===== src/rtl/data_mem_arbiter_pkg.sv =====
// Shared encodings for the DataMemory arbiter: FSM states, owner codes, bus widths.
// Pure declarations, no latency; no flow control.
// Build option: ARB_ROUND_ROBIN_EN swaps fixed priority for round-robin in arb_grant_sel.
`ifndef MEM_BUS
`define MEM_BUS 32
`endif
`ifndef MEM_ADDR_BUS
`define MEM_ADDR_BUS 32
`endif

package data_mem_arbiter_pkg;

    typedef enum logic [1:0] {
        ARB_IDLE   = 2'd0,
        ARB_ACCESS = 2'd1,
        ARB_ACK    = 2'd2
    } arb_state_t;

    localparam logic OWN_M0 = 1'b0;
    localparam logic OWN_M1 = 1'b1;

    localparam int STARVE_W = 4;

    // Saturating increment used by the starvation guard.
    function automatic logic [STARVE_W-1:0] sat_inc(input logic [STARVE_W-1:0] cnt,
                                                    input logic [STARVE_W-1:0] lim);
        return (cnt >= lim) ? lim : cnt + 1'b1;
    endfunction

endpackage


===== src/rtl/arb_grant_sel.sv =====
// Combinational winner select between the CPU (m0) and DMA (m1) requests.
// Zero latency; the FSM only consults it in IDLE, so it never stalls a requester itself.
// ARB_ROUND_ROBIN_EN: contention goes to the master not served last, else m0 unless m1 starved.
module arb_grant_sel
    import data_mem_arbiter_pkg::*;
#(
    parameter int MAX_WAIT = 4
) (
    input  logic                m0_req,
    input  logic                m1_req,
`ifdef ARB_ROUND_ROBIN_EN
    input  logic                last_owner,
`else
    input  logic [STARVE_W-1:0] starve_cnt,
`endif
    output logic                grant_vld,
    output logic                grant_owner
);

    always_comb begin
        grant_vld   = m0_req | m1_req;
        grant_owner = OWN_M0;
        if (m0_req && m1_req) begin
`ifdef ARB_ROUND_ROBIN_EN
            grant_owner = ~last_owner;
`else
            grant_owner = (starve_cnt == STARVE_W'(MAX_WAIT)) ? OWN_M1 : OWN_M0;
`endif
        end else if (m1_req) begin
            grant_owner = OWN_M1;
        end
    end

endmodule


===== src/rtl/data_mem_arbiter.sv =====
// Shares the single DataMemory port between the CPU MEM stage (m0) and a DMA engine (m1).
// Latency: req sampled in N, memory access N+1, one-cycle ack N+2; next grant no earlier than N+3.
// Backpressure: a requester holds req/command stable until its ack; ARB_ROUND_ROBIN_EN selects round-robin.
module data_mem_arbiter
    import data_mem_arbiter_pkg::*;
#(
    parameter int ADDR_W   = `MEM_ADDR_BUS,
    parameter int DATA_W   = `MEM_BUS,
    parameter int MAX_WAIT = 4
) (
    input  logic              clk,
    input  logic              rst,
    input  logic              m0_req_i,
    input  logic              m0_we_i,
    input  logic [ADDR_W-1:0] m0_addr_i,
    input  logic [DATA_W-1:0] m0_wdata_i,
    output logic              m0_ack_o,
    output logic [DATA_W-1:0] m0_rdata_o,
    input  logic              m1_req_i,
    input  logic              m1_we_i,
    input  logic [ADDR_W-1:0] m1_addr_i,
    input  logic [DATA_W-1:0] m1_wdata_i,
    output logic              m1_ack_o,
    output logic [DATA_W-1:0] m1_rdata_o,
    output logic              ram_cre_o,
    output logic              ram_cwe_o,
    output logic [ADDR_W-1:0] ram_addr_o,
    output logic [DATA_W-1:0] ram_wdata_o,
    input  logic [DATA_W-1:0] ram_rdata_i,
    output logic              busy_o
);

    arb_state_t        state_q, state_d;
    logic              owner_q;
    logic              we_q;
    logic [ADDR_W-1:0] addr_q;
    logic [DATA_W-1:0] wdata_q;
    logic [DATA_W-1:0] m0_rdata_q, m1_rdata_q;
    logic              grant_vld, grant_owner;
    logic              take_grant;

`ifdef ARB_ROUND_ROBIN_EN
    logic last_owner_q;

    arb_grant_sel #(.MAX_WAIT(MAX_WAIT)) u_grant_sel (
        .m0_req      (m0_req_i),
        .m1_req      (m1_req_i),
        .last_owner  (last_owner_q),
        .grant_vld   (grant_vld),
        .grant_owner (grant_owner)
    );

    // Resets to m1 so that the very first contention goes to the CPU.
    always_ff @(posedge clk or negedge rst) begin
        if (!rst) begin
            last_owner_q <= OWN_M1;
        end else if (take_grant) begin
            last_owner_q <= grant_owner;
        end
    end
`else
    logic [STARVE_W-1:0] starve_cnt_q;

    arb_grant_sel #(.MAX_WAIT(MAX_WAIT)) u_grant_sel (
        .m0_req      (m0_req_i),
        .m1_req      (m1_req_i),
        .starve_cnt  (starve_cnt_q),
        .grant_vld   (grant_vld),
        .grant_owner (grant_owner)
    );

    // Counts only the slots m1 lost to m0 while it was asking.
    always_ff @(posedge clk or negedge rst) begin
        if (!rst) begin
            starve_cnt_q <= '0;
        end else if (take_grant) begin
            if (grant_owner == OWN_M1) begin
                starve_cnt_q <= '0;
            end else if (m1_req_i) begin
                starve_cnt_q <= sat_inc(starve_cnt_q, STARVE_W'(MAX_WAIT));
            end
        end
    end
`endif

    assign take_grant = (state_q == ARB_IDLE) && grant_vld;

    always_ff @(posedge clk or negedge rst) begin
        if (!rst) begin
            state_q <= ARB_IDLE;
        end else begin
            state_q <= state_d;
        end
    end

    always_comb begin
        state_d = state_q;
        case (state_q)
            ARB_IDLE:   if (grant_vld) state_d = ARB_ACCESS;
            ARB_ACCESS: state_d = ARB_ACK;
            ARB_ACK:    state_d = ARB_IDLE;
            default:    state_d = ARB_IDLE;
        endcase
    end

    always_ff @(posedge clk or negedge rst) begin
        if (!rst) begin
            owner_q <= OWN_M0;
            we_q    <= 1'b0;
            addr_q  <= '0;
            wdata_q <= '0;
        end else if (take_grant) begin
            owner_q <= grant_owner;
            we_q    <= (grant_owner == OWN_M1) ? m1_we_i    : m0_we_i;
            addr_q  <= (grant_owner == OWN_M1) ? m1_addr_i  : m0_addr_i;
            wdata_q <= (grant_owner == OWN_M1) ? m1_wdata_i : m0_wdata_i;
        end
    end

    // Read data lands only in the owner's register, so neither master sees the other's data.
    always_ff @(posedge clk or negedge rst) begin
        if (!rst) begin
            m0_rdata_q <= '0;
            m1_rdata_q <= '0;
        end else if (state_q == ARB_ACCESS && !we_q) begin
            if (owner_q == OWN_M1) begin
                m1_rdata_q <= ram_rdata_i;
            end else begin
                m0_rdata_q <= ram_rdata_i;
            end
        end
    end

    assign ram_cre_o   = (state_q == ARB_ACCESS) && !we_q;
    assign ram_cwe_o   = (state_q == ARB_ACCESS) &&  we_q;
    assign ram_addr_o  = addr_q;
    assign ram_wdata_o = wdata_q;
    assign m0_ack_o    = (state_q == ARB_ACK) && (owner_q == OWN_M0);
    assign m1_ack_o    = (state_q == ARB_ACK) && (owner_q == OWN_M1);
    assign m0_rdata_o  = m0_rdata_q;
    assign m1_rdata_o  = m1_rdata_q;
    assign busy_o      = (state_q != ARB_IDLE);

endmodule

===== config.mk =====
export PLATFORM = asap7
export DESIGN_NAME = data_mem_arbiter
export DESIGN_NICKNAME = d
export VERILOG_FILES = /design/src/rtl/data_mem_arbiter_pkg.sv /design/src/rtl/arb_grant_sel.sv /design/src/rtl/data_mem_arbiter.sv
export SDC_FILE = /design/constraint.sdc
export NUM_CORES = 1
export LEC_CHECK = 0
export ABC_CLOCK_PERIOD_IN_PS = 210
export BUFFER_PORTS_ARGS = -buffer_cell BUFx2_ASAP7_75t_R
export CAP_MARGIN = 20
export CORE_ASPECT_RATIO = 2
export CORE_MARGIN = 1
export CORE_UTILIZATION = 50
export CORNER = BC
export DETAILED_ROUTE_END_ITERATION = 7
export PLACE_DENSITY = 0.91
export SETUP_SLACK_MARGIN = 40.0
export SLEW_MARGIN = 20
export SYNTH_ARGS = -nofsm -noshare
export SYNTH_HDL_FRONTEND = slang
export SYNTH_SLANG_ARGS = --single-unit

===== constraint.sdc =====
# times in ps, capacitances in fF
create_clock -name clk -period 210 [get_ports clk]
set_input_delay 31.5 -clock clk [delete_from_list [all_inputs] [get_ports clk]]
set_output_delay 31.5 -clock clk [all_outputs]
set_load 5 [all_outputs]

Word-level counts from Yosys, hierarchy flattened. Cells that the tools add are included.

Register bits after elaboration: 136. Bits of input ports: 166. Output and inout bits: 133. Logic and storage cells: 40.

Add/subtract/negate cells: 1. Magnitude comparators: 1. Equality and inequality tests: 4. Multiplexer cells: 11. Bitwise logic cells: 2. Reduce and logical (&&, ||, !) cells: 13.

Operators by type and width (count): $mux 32 (2); $mux 4 (3); $logic_and 1x1->1 (6); $reduce_and 2->1 (3); $add 4x1->4 const B (1); $eq 4x3->1 const B (1); $ge 4x3->1 const B (1); $mux 1 (4); $pmux 2 s2 (1); $reduce_bool 2->1 (2); $eq 2x1->1 const B (1); $eq 2x2->1 const B (1); $logic_not 2->1 (1); $mux 2 (1); $ne 2x2->1 const B (1); $logic_not 1->1 (1); $not 1->1 (1); $or 1x1->1 (1).

Longest topological paths before layout. Gate-level depths: netlist of run 1.

Depth after elaboration: 5. Gate-level depth with buffers: 7. Depth with buffers taken out: 4.

Hierarchy. Synthesis of run 1 repeated with hierarchy kept, for this count alone.

Cell total of the unflattened synthesis: 751. Area, all modules: 101.462 um^2.

By module, submodules not included: data_mem_arbiter (times used 1, cells each 746, area an instance 101.069 um^2, sequential area each 51.176 um^2); arb_grant_sel (times used 1, cells each 5, area an instance 0.394 um^2, sequential area each 0.000 um^2).

Worst setup path before layout of run 1. OpenSTA, ideal clock, no wires.

Kind: reg-to-reg. From: register state_q[1]. To: register m1_rdata_q[10] (netlist: m1_rdata_o[10]). Setup time: 14.7 ps. Data arrival time: 168.3 ps. Data required time: 195.3 ps. Path slack: 27.1 ps. Stages on the path, launching flop included: 7. Buffers on the path: 2. Period minus slack after synthesis: 182.9 ps. Path through: DFFASRHQNx1 INVx1 OR4x1 BUFx2 BUFx3 NAND2x1 OA21x2.

Longest elaborated chain between the ends: 3.

Ends and longest elaborated chain: start: declaration (RTL line data_mem_arbiter.sv:33) `arb_state_t state_q, state_d;`; start signal: assignment (RTL line data_mem_arbiter.sv:92) `state_q <= state_d;`; $eq 2x1->1 (RTL line data_mem_arbiter.sv:125) `end else if (state_q == ARB_ACCESS && !we_q) begin`; $logic_and 1x1->1 (RTL line data_mem_arbiter.sv:125); $reduce_and 2->1 (no line); end signal: assignment (RTL line data_mem_arbiter.sv:127) `m1_rdata_q <= ram_rdata_i;`; end: declaration (RTL line data_mem_arbiter.sv:38) `logic [DATA_W-1:0] m0_rdata_q, m1_rdata_q;`.

Every way passes these cells. A chain may end at the register's enable or synchronous reset.

Final worst setup path of run 1.
From: register state_q[0]. To: register m1_rdata_q[8] (netlist: m1_rdata_o[8]).

The elaborated chain is that of the path after synthesis.

==> run summary, run 1 <==
The path class of the lowest-slack min-delay path was input pin to register. The cell taking the most area after synthesis is DFFASRHQNx1_ASAP7_75t_R. The multi-input combinational cells in the finished layout cover a total of 36.3 um2. Ranked by instance count, the synthesized netlist is headed by INVx1_ASAP7_75t_R, DFFASRHQNx1_ASAP7_75t_R, AO21x1_ASAP7_75t_R.

Setup total negative slack on the finished layout was measured at 0 ps. Tracing the worst setup path back leads to its startpoint at state_q[0]. The slew at the pin closest to its max-slew limit came out at 114 ps. The post-synthesis sequential element count was 135; the critical path arrival was 254 ps. Buffers placed on the I/O ports in this run total 298. Synthesis instantiated 21 different standard cells from the library.

The fraction of post-synthesis cell area in the top cell type by area works out to 0.517. The mean routed wirelength per cell works out to 2.33 um. DRC marker count from the first detailed-route iteration: 255. Max-cap violations in this run came to 0. In this run the critical register-to-register path is launched from state_q[0]. The height of the die is 21.9 um.

The ratio of routed vias to standard cells is 6.31, and the portion of the post-synthesis area used by sequential elements is 0.517. After technology mapping, the gate count stands at 728. The buffer levels on the longest clock path is 2, and the clock-pin slew reported for the worst setup and hold paths after clock tree synthesis is 12 ps. The share of flip-flops with an asynchronous set or reset after synthesis came out at 1.00.

The leakage power of the design is 89.9 nW, and the I/O pin count is 299. The run gives 17 as the number of buffers created by CTS. The tools report the tightest slew margin relative to the limit as 0.645. The worst setup path is launched from a register. Setup violations remaining at the end of the flow were counted as 0. TritonCTS built the clock tree. The floorplan step defined a core boundary enclosing 195 um2. The share of cells above drive strength 1 was 0.536. The post-route clock period utilization was 0.983; the post-route cell area was 168 um2. The fmax came out at 4850 MHz. For this run the aggregate overflow at the end of global routing stands at 0.

IR analysis of the VDD net gives a maximum drop of 18.9 mV. Along the worst path, the maximum fanout reaches 7. The initial standard-cell utilization of the core was 0.508; the final-report hold violation count was 0.

The clock tree synthesis step divided the H-tree into 4 levels. Routability-driven placement finished with a final weighted congestion of 0.568. The residual antenna-violating net count after detailed routing came out at 0. The number of antenna diodes in the final layout is 0.

For the net count of the finished layout, the log shows 1636. The clock arrives with 5.70 ps of skew. The tools report the worst hold slack as 2.63 ps. The floorplan step set the die width to 11.9 um. The logs give 258 ps for the required time of the critical path and 7.72 mW for the sum of internal, switching and leakage power.

The number of clock sinks came out at 135. Relative to the synthesized area, the layout overhead comes to 69.3%. The cell row count is 73.

Most numerous cell in the Yosys netlist: INVx1_ASAP7_75t_R. After detailed routing, the number of remaining DRC violations is 0. The placed cell area was 130 um2; the power density over the cells was 46100 nW/um2.

The logs give 0.161 for the global-route total usage across every layer and 4 for the iteration count of the initial detailed-routing pass. Ranked by total cell area, the synthesized netlist is headed by DFFASRHQNx1_ASAP7_75t_R, OA22x2_ASAP7_75t_R, INVx1_ASAP7_75t_R. The clock root buffer master was BUFx4_ASAP7_75t_R. The logs give 3800 um for the total routed wirelength and 5170 um for the wire length of the first global-routing pass. Setup repair after global routing could not meet its margin everywhere.

The flow ran to the end, and the final reports show no timing, DRC or antenna violations. After legalization and detailed placement, the total HPWL measured 1890 um. Entering global routing, the biggest net connects 34 pins.

The number of global-route vias before repair is 9714. The startpoint identified for the worst hold timing path is m0_req_i. Clock latency on the worst-skew pair, taken at its later pin, is 65 ps. Averaged over all synthesized cells, the footprint is 0.136 um2.

The setup path with the least slack is of type register to register. Area occupied by registers: 51.2 um2. Among all flip-flop cells after synthesis, the most frequent one is DFFASRHQNx1_ASAP7_75t_R. The worst setup path is captured at a register. Summing over every cut layer, the via total after detailed routing is 10300.

The total number of yosys warnings is 1, and the number of fill cells in the layout is 511. The max-slew violation count was 0; the area of the die was 262 um2. The synthesized netlist occupies a cell area of 99.0 um2.

The smallest clock period supported by the final layout is computed as 206 ps.
-- metal layers --
| layer | wire length [um] | vias to the layer above | global-route usage |
|---|---|---|---|
| M4 | 508 | 264 | 0.0511 |
| M6 | 0 | 0 | 0 |
| M7 | 0 | - | 0 |
| M5 | 291 | 2 | 0.0750 |
| M2 | 930 | 5293 | 0.283 |
| M1 | - | 3584 | - |
| M3 | 2070 | 1137 | 0.370 |
-- stage by stage --
stage | instances | setup slack, ps | utilization
finish | 1628 | 3.66 | 0.860
global route | 1628 | -0.0951 | 0.860
CTS | 1576 | 6.25 | 0.823
detailed placement | 1285 | 22.0 | 0.668
global placement | 1285 | 24.2 | 0.668
floorplan | 862 | 36.4 | -
-- worst max-delay path, stage by stage, from the launching register on --
cell and delay (ps):
DFFASRHQNx1_ASAP7_75t_R 47, BUFx3_ASAP7_75t_R 19, BUFx3_ASAP7_75t_R 13, OR4x2_ASAP7_75t_R 42, BUFx6f_ASAP7_75t_R 20, BUFx12f_ASAP7_75t_R 14
NAND2x1_ASAP7_75t_R 10, OA21x2_ASAP7_75t_R 16
-- timing repair --
item	CTS	global route
hold buffers	199	0
resized for setup	72	127
cloned	18	2
endpoints found under the setup margin	159	244
setup buffers	43	50
pin swaps	10	7
hold endpoints to repair	165	0
-- cells by family after synthesis --
kind of cell / count (synthesis) / synth area share
buffers and inverters: 246 / 0.131
AND/OR/NAND/NOR: 144 / 0.128
AO/OA/AOI/OAI: 202 / 0.224
flip-flops: 135 / 0.517
other: 1 / 0.000442
-- cell usage in the layout (no fill, tap or decap), types with 20 or more instances in the layout --
cell	n
BUFx2_ASAP7_75t_R	391
INVx1_ASAP7_75t_R	200
BUFx3_ASAP7_75t_R	197
DFFASRHQNx1_ASAP7_75t_R	135
TIEHIx1_ASAP7_75t_R	135
AO21x1_ASAP7_75t_R	99
NOR2x1_ASAP7_75t_R	91
OA22x2_ASAP7_75t_R	65
OA21x2_ASAP7_75t_R	33
BUFx6f_ASAP7_75t_R	20
-- power breakdown --
part / switching, mW / internal (mW) / total, mW
registers: 0.266 / 1.72 / 1.99
clock network: 0.407 / 0.686 / 1.09
logic: 2.35 / 2.29 / 4.64
total: 3.02 / 4.69 / 7.72
-- final timing paths --
kind,to,slack (ps),cells past startpoint
worst max-delay path,m1_rdata_o[8],4,7
worst min-delay path,starve_cnt_q[2],3,3
worst max register to register,m1_rdata_o[8],4,7
worst min register to register,ram_wdata_o[25],49,2
max in group asynchronous,ram_wdata_o[16],144,4
min in group asynchronous,m1_rdata_o[30],14,4
-- final cells by class --
type	instances	share of cell area
Clock buffer	27	0.0307
Clock inverter	4	0.00200
Inverter	203	0.0534
Multi-Input combinational cell	346	0.217
Sequential cell	135	0.306
Tap cell	146	0.0254
Tie cell	135	0.0353
Timing Repair Buffer	632	0.331
-- sequential cells by signal, indices dropped and copies added, names as in the netlist --
name and cells:
we_q 1, starve_cnt_q 3, owner_q 1, m1_rdata_o 32, m0_rdata_o 32, ram_addr_o 32, ram_wdata_o 32, state_q 2
Note: power is estimated with default switching activity, not from simulation.
==> run 2: changes to the inputs <==
SETUP_SLACK_MARGIN = not set   (was 40.0)
==> run 2 against run 1 <==
Compared with the run above:
- final cell count is 6.8% lower
- global-route usage fell by 2.6 points
- combinational power decreased by 16%
- clock skew down 1.2 ps
- cell area fell by 11%
- sequential share of layout area rose by 3.7 points
- core utilization shrank 9.3 points
- clock power down 5%
- sequential power barely moved
- first-iteration DRC count down 8.2%
==> run summary, run 2 (synthesis gave the netlist of run 1 again) <==
299 I/O pins were placed. The setup path with the least slack is of type register to register. In this design, the stage delay of the slowest critical-path cell is 48 ps. The initial standard-cell utilization of the core was 0.508; the placeable core area was 195 um2. Setup violations remaining at the end of the flow were counted as 0.

In the layout the commonest cells are BUFx2_ASAP7_75t_R, INVx1_ASAP7_75t_R, DFFASRHQNx1_ASAP7_75t_R, TIEHIx1_ASAP7_75t_R, AO21x1_ASAP7_75t_R. For this run the aggregate overflow at the end of global routing stands at 0. At the end of the flow, the number of nets in the layout was 1525.

The tools report the fmax as 4840 MHz. The number of antenna diodes in the final layout is 0. Detailed routing inserted a total of 9048 vias. Buffers placed on the I/O ports in this run total 298.

The final layout contains routed wiring with a total length of 2850 um. The tools report the required time of the critical path as 268 ps. The DRC violation count after routing is 0. The level count of the clock H-tree is 4, and the layout overhead on the synthesized area is 51.0%. The footprint of the multi-input gates was 34.8 um2. Among all stages on the critical path, the largest delay is contributed by DFFASRHQNx1_ASAP7_75t_R. After detailed routing, the number of vias per cell comes to 5.96. In this run the horizontal extent of the chip is 11.9 um. Entering global routing, the biggest net connects 67 pins.

Clock skew on the completed layout was measured at 4.47 ps. The clock period minus worst slack is 206 ps. The clock root buffer master was BUFx4_ASAP7_75t_R.

Walking the worst path, the cells encountered are AND2x2, AO32x2, BUFx6f, AO21x1, OA22x2, BUFx2. Global-route total usage across every layer: 0.135. Fill cells in the final layout number 737. The number of buffers created by CTS was 17; the height of the die was 21.9 um.

The power density over the cells was 46300 nW/um2. The cell row count is 73, and the pre-CTS worst setup slack is 19.3 ps. The worst-case setup margin in the final layout came out at 3.59 ps.

The post-route clock period utilization is 0.983, and the share of cells above drive strength 1 is 0.480. Top fanout value on the critical path: 35. The number of global-route vias before repair was 9034. The worst setup path is launched from a register.

Most common library cell in the layout ignoring fill and taps: BUFx2_ASAP7_75t_R. The tools report the max-slew violation count as 0. After the first detailed-routing iteration, the DRC count stood at 234. The wire length of the first global-routing pass is 4460 um.

No sink is reached through more buffers than the 2 on the longest clock path. The worst setup path is captured at a register. The path class of the lowest-slack min-delay path is input pin to register. The count of max-cap constraint violations is 0, and the leakage power of the design is 69.4 nW. After clock tree synthesis, the clock-pin slew on the worst setup and hold paths is 12 ps.

The slew at the pin closest to its max-slew limit came out at 92.7 ps. At the later pin of the worst-skew pair, clock insertion delay measures 63 ps. Registers take 51.2 um2. Sum of internal, switching and leakage power: 6.92 mW. At the end of routability-driven placement, the weighted congestion stood at 0.571. For the tightest slew margin relative to the limit, the log shows 0.710. The mean routed wirelength per cell was 1.88 um; the residual antenna-violating net count after detailed routing was 0. The logs give 264 ps for the critical path arrival and 4 for the iteration count of the initial detailed-routing pass.

Counting every sink on the clock net gives 135. The run finished with clean final reports. For the final-report hold violation count, the log shows 0. Setup repair after global routing could not meet its margin everywhere. The maximum VDD drop is 18.9 mV, and the placed wire-length estimate after detailed placement is 1850 um. TritonCTS built the clock tree.

The floorplan step defined a die boundary enclosing 262 um2.
==> run 2: metal layers <==
layer,GRT usage,wire (um),up-vias,part of all wire
M5,0.0606,195,0,0.068
M6,0,0,0,0
M2,0.250,760,4649,0.27
M4,0.0500,370,206,0.13
M3,0.298,1520,830,0.53
M7,0,0,-,0
M1,-,-,3363,-
==> run 2: where the power goes <==
| part | switching, mW | internal, mW | leakage (nW) |
|---|---|---|---|
| sequential | 0.281 | 1.72 | 16.0 |
| combinational | 2.07 | 1.80 | 48.5 |
| clock | 0.411 | 0.633 | 4.87 |
==> run 2: cell type report <==
class                      instances  area share
clock buffer                      23      0.0307
clock inverter                     9     0.00488
inverter                         203      0.0597
multi-input combinational        346       0.233
sequential                       135       0.342
tap                              146      0.0285
tie                              135      0.0395
timing repair buffer             521       0.261
==> run 2: worst max-delay path: cells and delay by family (launching register included) <==
family	cells	cell delay [ps]
DFF	1	48
AOI/OAI and AO/OA	3	79
and+or+nand+nor	1	20
buffers and inverters	2	35
==> run 2: worst paths after layout <==
path | start | end | slack, ps | cells past startpoint
hold reg to reg | m1_rdata_o[23] | m1_rdata_o[23] | 49 | 2
hold / removal | ram_rdata_i[22] | m0_rdata_o[22] | 7 | 4
min in group asynchronous | rst | ram_wdata_o[10] | 12 | 4
setup reg to reg | starve_cnt_q[0] | ram_addr_o[24] | 4 | 6
setup / recovery | starve_cnt_q[0] | ram_addr_o[24] | 4 | 6
max in group asynchronous | rst | starve_cnt_q[0] | 156 | 4
==> run 2: through the flow <==
stage          instances  utilization  setup TNS (ps)  hold WS, ps  cell area, um2
5_1_grt             1518        0.767           -23.4         3.67             149
6_report            1518        0.767               0         6.85             149
2_1_floorplan        862            -               0         14.6             105
3_5_place_dp        1282        0.663               0         42.9             129
3_3_place_gp        1282        0.663               0         42.1             129
4_1_cts             1516        0.766               0         4.49             149
==> run 2: repair_timing <==
item                                    in CTS  in global routing
endpoints found under the setup margin       4                 50
setup buffers                                2                  2
hold buffers                               200                  0
hold endpoints to repair                   157                  0
resized for setup                            1                  3
